**config.mk**
```make
export PLATFORM = ihp-sg13g2
export DESIGN_NAME = beam_scan_controller
export DESIGN_NICKNAME = d
export VERILOG_FILES = /design/src/rtl/beam_scan_controller.sv
export SDC_FILE = /design/constraint.sdc
export NUM_CORES = 1
export LEC_CHECK = 0
export BUFFER_PORTS_ARGS = -buffer_cell sg13g2_buf_2
export CORE_MARGIN = 20
export CORE_UTILIZATION = 45
export CTS_CLUSTER_SIZE = 7
export DETAILED_ROUTE_END_ITERATION = 8
export PLACE_DENSITY = 0.67
export SYNTH_ARGS = -nofsm -noshare
export SYNTH_HDL_FRONTEND = slang
export SYNTH_SLANG_ARGS = --single-unit
```
**constraint.sdc**
```tcl
create_clock -name clk -period 3.41 [get_ports clk]
set_input_delay 0.341 -clock clk [delete_from_list [all_inputs] [get_ports clk]]
set_output_delay 0.341 -clock clk [all_outputs]
set_load 0.005 [all_outputs]
```
**src/rtl/beam_scan_controller.sv**
```systemverilog
// Direction-of-arrival scan sequencer: steps delay_select through every steering
// direction, integrates |beam sum| per direction, then locks onto the loudest one.
module beam_scan_controller #(
    parameter int NUM_DIRS      = 32,
    parameter int SETTLE_FRAMES = 16,
    parameter int DWELL_FRAMES  = 256,
    parameter int DATA_W        = 23,
    parameter int ACC_W         = 32
) (
    input  logic              clk,
    input  logic              rst,
    input  logic              lr_clk,
    input  logic [DATA_W-1:0] sum_in,
    input  logic              scan_en,
    input  logic              rescan,
    input  logic [4:0]        manual_sel,
    output logic [4:0]        delay_select,
    output logic [4:0]        best_dir,
    output logic [ACC_W-1:0]  best_energy,
    output logic              busy,
    output logic              scan_done
);

    typedef enum logic [2:0] {IDLE, SETTLE, DWELL, EVAL, LOCK} state_t;

    localparam int MAX_FRAMES = (SETTLE_FRAMES > DWELL_FRAMES) ? SETTLE_FRAMES : DWELL_FRAMES;
    localparam int CNT_W      = $clog2(MAX_FRAMES + 1);

    state_t             state_reg, state_next;
    logic               lr_q_reg;
    logic [4:0]         dir_reg, dir_next;
    logic [CNT_W-1:0]   frame_cnt_reg, frame_cnt_next;
    logic [ACC_W-1:0]   acc_reg, acc_next;
    logic [4:0]         best_dir_reg, best_dir_next;
    logic [ACC_W-1:0]   best_energy_reg, best_energy_next;
    logic [4:0]         delay_select_reg, delay_select_next;

    logic               tick;
    logic [DATA_W-1:0]  abs_val;
    logic [ACC_W:0]     acc_sum;

    assign tick = lr_clk & ~lr_q_reg;

    // Two's-complement negate as unsigned: the most-negative input maps to 2^(DATA_W-1) exactly.
    assign abs_val = sum_in[DATA_W-1] ? (~sum_in + DATA_W'(1)) : sum_in;
    assign acc_sum = {1'b0, acc_reg} + {{(ACC_W + 1 - DATA_W){1'b0}}, abs_val};

    always_ff @(posedge clk) begin
        if (rst) begin
            state_reg        <= IDLE;
            lr_q_reg         <= 1'b0;
            dir_reg          <= '0;
            frame_cnt_reg    <= '0;
            acc_reg          <= '0;
            best_dir_reg     <= '0;
            best_energy_reg  <= '0;
            delay_select_reg <= '0;
        end else begin
            state_reg        <= state_next;
            lr_q_reg         <= lr_clk;
            dir_reg          <= dir_next;
            frame_cnt_reg    <= frame_cnt_next;
            acc_reg          <= acc_next;
            best_dir_reg     <= best_dir_next;
            best_energy_reg  <= best_energy_next;
            delay_select_reg <= delay_select_next;
        end
    end

    always_comb begin
        state_next        = state_reg;
        dir_next          = dir_reg;
        frame_cnt_next    = frame_cnt_reg;
        acc_next          = acc_reg;
        best_dir_next     = best_dir_reg;
        best_energy_next  = best_energy_reg;
        delay_select_next = delay_select_reg;

        // Dropping scan_en aborts from anywhere and outranks rescan; best result is kept.
        if (state_reg != IDLE && !scan_en) begin
            state_next = IDLE;
        end else begin
            case (state_reg)
                IDLE: begin
                    delay_select_next = manual_sel;
                    if (scan_en) begin
                        dir_next         = '0;
                        frame_cnt_next   = '0;
                        best_dir_next    = '0;
                        best_energy_next = '0;
                        state_next       = SETTLE;
                    end
                end
                SETTLE: begin
                    delay_select_next = dir_reg;
                    if (tick) begin
                        if (frame_cnt_reg == CNT_W'(SETTLE_FRAMES - 1)) begin
                            frame_cnt_next = '0;
                            acc_next       = '0;
                            state_next     = DWELL;
                        end else begin
                            frame_cnt_next = frame_cnt_reg + CNT_W'(1);
                        end
                    end
                end
                DWELL: begin
                    if (tick) begin
                        acc_next = acc_sum[ACC_W] ? {ACC_W{1'b1}} : acc_sum[ACC_W-1:0];
                        if (frame_cnt_reg == CNT_W'(DWELL_FRAMES - 1)) begin
                            state_next = EVAL;
                        end else begin
                            frame_cnt_next = frame_cnt_reg + CNT_W'(1);
                        end
                    end
                end
                EVAL: begin
                    // Strict compare so ties stay with the lower index.
                    if (acc_reg > best_energy_reg || dir_reg == 5'd0) begin
                        best_energy_next = acc_reg;
                        best_dir_next    = dir_reg;
                    end
                    if (dir_reg == 5'(NUM_DIRS - 1)) begin
                        state_next = LOCK;
                    end else begin
                        dir_next       = dir_reg + 5'd1;
                        frame_cnt_next = '0;
                        state_next     = SETTLE;
                    end
                end
                LOCK: begin
                    delay_select_next = best_dir_reg;
                    if (rescan) begin
                        dir_next         = '0;
                        frame_cnt_next   = '0;
                        best_dir_next    = '0;
                        best_energy_next = '0;
                        state_next       = SETTLE;
                    end
                end
                default: state_next = IDLE;
            endcase
        end
    end

    assign delay_select = delay_select_reg;
    assign best_dir     = best_dir_reg;
    assign best_energy  = best_energy_reg;
    assign busy         = (state_reg == SETTLE) || (state_reg == DWELL) || (state_reg == EVAL);
    assign scan_done    = (state_reg == LOCK);

endmodule

```
# Word level (Yosys, flattened, before mapping)

Index checks and enable logic that the tools add are counted.

Memory bits (read-only): 0
Input port bits: 33
Register bits: 92
Memories: 0
Logic and storage cells: 85
Bits in latches: 0
Output and inout port bits: 44
RAM bits: 0

Multiply operators: 0
Magnitude comparators: 1
Shift-type cells: 0
Muxes and demuxes: 33
Equal/unequal tests: 16
Add/sub/neg operators: 4
Div/mod/pow operators: 0
Reduce and logical (&&, ||, !) cells: 19
Bitwise logic cells: 4

Operators with widths:

| operator                | count |
|---|---|
| $mux W32                | 7 |
| $pmux W32 S3            | 1 |
| $pmux W32 S2            | 1 |
| $mux W9                 | 7 |
| $pmux W5 S3             | 3 |
| $pmux W9 S5             | 1 |
| $add A32 B23 Y33        | 1 |
| $gt A32 B32 Y1          | 1 |
| $add A23 B1 Y23 const B | 1 |
| $mux W23                | 1 |
| $not A23 Y23            | 1 |
| $mux W3                 | 7 |
| $mux W5                 | 4 |
| $ne A2 B2 Y1 const B    | 9 |
| $pmux W3 S5             | 1 |
| $reduce_and A5 Y1       | 3 |
| $add A9 B1 Y9 const B   | 1 |
| $eq A9 B4 Y1 const B    | 1 |
| $eq A9 B8 Y1 const B    | 1 |
| $reduce_bool A3 Y1      | 3 |
| $reduce_and A8 Y1       | 1 |
| $eq A3 B2 Y1 const B    | 2 |
| $reduce_and A6 Y1       | 1 |
| $add A5 B1 Y5 const B   | 1 |
| other kinds (14)        | 17 |

# Depth between registers and ports, before layout

Word-level depth: 7
Mapped depth: 18
Depth with buffers taken out: 13

# Least setup slack after synthesis

No wires, ideal clock.

Path type: input port to flip-flop
Start point: input sum_in[1]
End point: register acc_reg[2]
Cell stages on the path: 18
Setup slack: 0.763 ns
Arrival: 2.508 ns
Path buffers: 5
Data required time: 3.271 ns
Library setup time: 0.139 ns
Cells stage by stage: buf_4 or4_1 buf_1 o21ai_1 buf_2 xnor2_1 a221oi_1 a221oi_1 buf_2 o21ai_1 nand2_1 a221oi_1 or4_1 a21oi_2 nor2b_2 buf_8 o21ai_1 a221oi_1

Longest elaborated chain between the ends: 7

RTL lines:

| item                 | RTL line | text |
|---|---|---|
| start, declared      | 13       | `input logic [DATA_W-1:0] sum_in,` |
| $not A23 Y23         | 45       | `assign abs_val = sum_in[DATA_W-1] ? (~sum_in + DATA_W'(1)) : sum_in;` |
| $add A23 B1 Y23      | 45       |  |
| $mux W23 *           | 45       |  |
| $add A32 B23 Y33 *   | 46       | `assign acc_sum = {1'b0, acc_reg} + {{(ACC_W + 1 - DATA_W){1'b0}}, abs_val};` |
| $mux W32 *           | 108      | `acc_next = acc_sum[ACC_W] ? {ACC_W{1'b1}} : acc_sum[ACC_W-1:0];` |
| $mux W32 *           | 107      | `if (tick) begin` |
| $pmux W32 S2 *       | 83       | `case (state_reg)` |
| end signal, assigned | 63       | `acc_reg <= acc_next;` |
| end, declared        | 33       | `logic [ACC_W-1:0] acc_reg, acc_next;` |

Every way passes the cells marked *; elsewhere a longest branch is shown, timed or not. The select of a mux whose other input is x is not followed.
A chain may end at the register's enable or synchronous reset.

# Worst setup path in the final report

Start point: input sum_in[2]
End point: register acc_reg[14]

The elaborated chain is that of the path after synthesis.

==> metrics.yaml <==
outcome: "finished with violations"
violations: "fanout limit"
r2r_slack_ns: 0.62
grt_pass1_vias: 8130
dieArea_sq_um: 49460
drc: 0
tightestPinTransition_ns: 0.4266
die-width_um: 222.4
power_mw: 3.300
routabilityCongestion: 0.5047
fin_util_pct: 52.04
grt_remaining_overflow: 0
finalWorstPathRequiredPeriod_ns: 2.895
timing_worst_setup_path_type: "primary input to flip-flop"
critPathCaptureType: "flip-flop"
hp-start: "lr_clk"
yosys-top-cells-area: "dfrbpq_1 (30%), o21ai_1 (7.3%), nor2_1 (6.0%), a21oi_1 (4.9%), mux2_1 (4.6%)"
arrival_ns: 3.05
design_area_sq_um: 16820
core_region_area_sq_um: 32320
synth_top_area_share_pct: 30.11
wire_length_of_the_first_global_routing_pass_um: 51020
clock-sinks: 92
vdd_drop_max_v: 0.002521
detail_route.iter0.violations: 468
cp_data_required_time_ns: 3.56
postSynthRegisterBits: 92
cts_hold_fix_bufs: 0
power.static_leakage_nw: 1034
dpl_cell_area_sq_um: 16050
dp_hpwl_um: 25530
critical_path_peak_fanout: 8
final_max_slew_viol_count: 0
worst_slew_margin_rel_pct: 82.99
timing_hold_violations_final: 0
critical_path.startpoint_type: "primary input"
buffer_ports.inserted: 76
rsz_0062_raised_after_global_routing: "false"
antenna_cells_inserted: 0
nets: 1368
synth.lib_cells_used.distinct: 36
fin_setup_tns_ns: 0
max_cap_violation_count: 0
ant_nets: 0
row_count: 47
cts_repair_resize_count: 0
number_of_antenna_violations_at_the_first_check_in_global_routing: 0
syn-instance-count: 1167
fanout_violations: 1
layout-drive-gt1-share_pct: 8.003
worst_skew_pair.late_latency_ns: 0.30
regToRegStartpoint: "acc_reg[0]"
clockRootBuffer: "buf_8"
reg2reg_to: "acc_reg[14]"
post_drt_via_cell_ratio: 6.268
num_io_pins: 77
synth.avg_cell_area_sq_um: 12.83
grt_use_total_pct: 8.671
yosys_warnings: 1
grt_start_max_net_pins: 17
die-height_um: 222.4
clk_transition_reported_paths_ns: 0.03
flow.area_growth_from_synthesis_pct: 12.35
timing.clock.skew_ns: 0.004277
fillCellCount: 1945
netlist.top_cell.by_area: "dfrbpq_1"
hold_slack_ns: 0.2010
cts-root-to-sink-buffers: 2
tapCellCount: 0
layout_worst_path_cycle_share_pct: 84.89
finalWirelength_um: 31810
initial_utilization_pct: 46.31
power.density_cell_area_nw_per_um2: 196.2
synth-seq-area-share_pct: 30.11
min_to: "lr_q_reg"
final-setup-viol-count: 0
worst_hold_path.num_cells: 2
drt_wl_cell_um: 23.79
reg2regPathDepth: 15
post-cts-setup-buffers: 0
tightest_hold_check_type: "primary input to flip-flop"
cts_tree: "built"
h-tree-depth: 4
via_count: 8380
sequential_cell_area_sq_um: 4507
netlist_area_sq_um: 14970
first_pass_iters: 4
maxClockFrequency_ghz: 0.3455
number_of_buffers_created_by_cts: 17
multi_input_comb_area_sq_um: 9179
==> cell usage after synthesis (all sizes together) <==
cell,instances
inv,60
nor3,37
nor2,124
nand2,77
and4,9
nor4,26
a21o,25
nand4,28
and2,28
nand3,40
and3,10
tiehi,1
a21oi,82
o21ai,121
nor2b,61
xnor2,43
a221oi,31
dfrbpq,92
nand2b,38
mux2,38
nand3b,14
or2,14
or3,3
or4,4
buf,111
a22oi,33
xor2,17
==> worst max-delay path, stage by stage <==
cell,delay [ns]
buf_2,0.09
nor4_1,0.13
buf_1,0.16
buf_1,0.18
nand4_1,0.22
buf_1,0.18
xnor2_1,0.13
nand2b_1,0.10
a21o_1,0.15
or2_1,0.12
o21ai_1,0.10
a221oi_1,0.07
or4_1,0.26
a21oi_2,0.09
buf_1,0.18
nand2b_2,0.13
buf_1,0.18
and4_1,0.13
nor4_1,0.13
==> kinds of logic after synthesis <==
kind of cell	synth area share, %
AOI/OAI and AO/OA	19.86
xor gates and xnor gates	5.819
buffers and inverters	8.522
DFF	30.11
muxes	4.606
other	0.04849
and+or+nand+nor	31.03
==> cells in the final DEF, fill, tap and decap left out, types with 2 or more instances in the layout <==
master,Yosys,routed
nand3_1,40,40
nor4_2,4,4
nor3_2,4,4
nor2_1,124,124
buf_2,11,77
a21o_1,25,25
a22oi_1,33,33
a221oi_1,31,31
or4_1,4,4
nand2_1,75,75
and4_1,9,9
nor2b_1,60,60
o21ai_1,121,121
tiehi,1,92
dfrbpq_1,92,92
nor4_1,22,22
and3_1,10,10
nand2b_1,37,37
xnor2_1,43,43
and2_1,28,28
nand2_2,2,2
mux2_1,38,38
buf_16,0,16
inv_1,60,64
nand4_1,28,28
or3_1,3,3
nor3_1,33,33
xor2_1,17,17
buf_1,88,92
or2_1,14,14
a21oi_1,81,81
nand3b_1,14,14
==> worst max path at each step <==
stage,from,endpoint,slack (ns),depth (start not counted)
floorplan,sum_in[1],acc_reg[2],0.76,18
global placement,sum_in[2],acc_reg[7],0.33,19
detailed placement,sum_in[2],acc_reg[14],0.27,19
CTS,sum_in[2],acc_reg[14],0.57,19
global route,sum_in[2],acc_reg[14],0.25,19
finish,sum_in[2],acc_reg[14],0.52,19
==> layer usage <==
metal | GRT usage, % | wire, um | vias up
Metal5 | 0 | 0 | -
Metal4 | 0.1523 | 1192 | 0
Metal1 | - | - | 4368
Metal2 | 22.69 | 17310 | 3799
Metal3 | 12.92 | 13310 | 213
==> through the flow <==
| step | setup slack (ns) | instances |
|---|---|---|
| global placement | 0.3307 | 1316 |
| floorplan | 0.7630 | 1258 |
| detailed placement | 0.2690 | 1316 |
| CTS | 0.5661 | 1337 |
| global route | 0.2534 | 1337 |
| finish | 0.5154 | 1337 |
==> cell type report <==
type	instances	share of cell area [%]
flip-flops and latches	92	26.80
inverters	60	1.942
clock inverters	4	0.1295
multi-input cells	903	54.58
repair buffers	169	8.124
clock buffers	17	4.456
tie cells	92	3.970
==> power breakdown <==
group          internal, mW  switching, mW
clock                 0.705          0.339
combinational         0.297          0.419
sequential             1.52         0.0226
(Power assumes the default switching activity.)
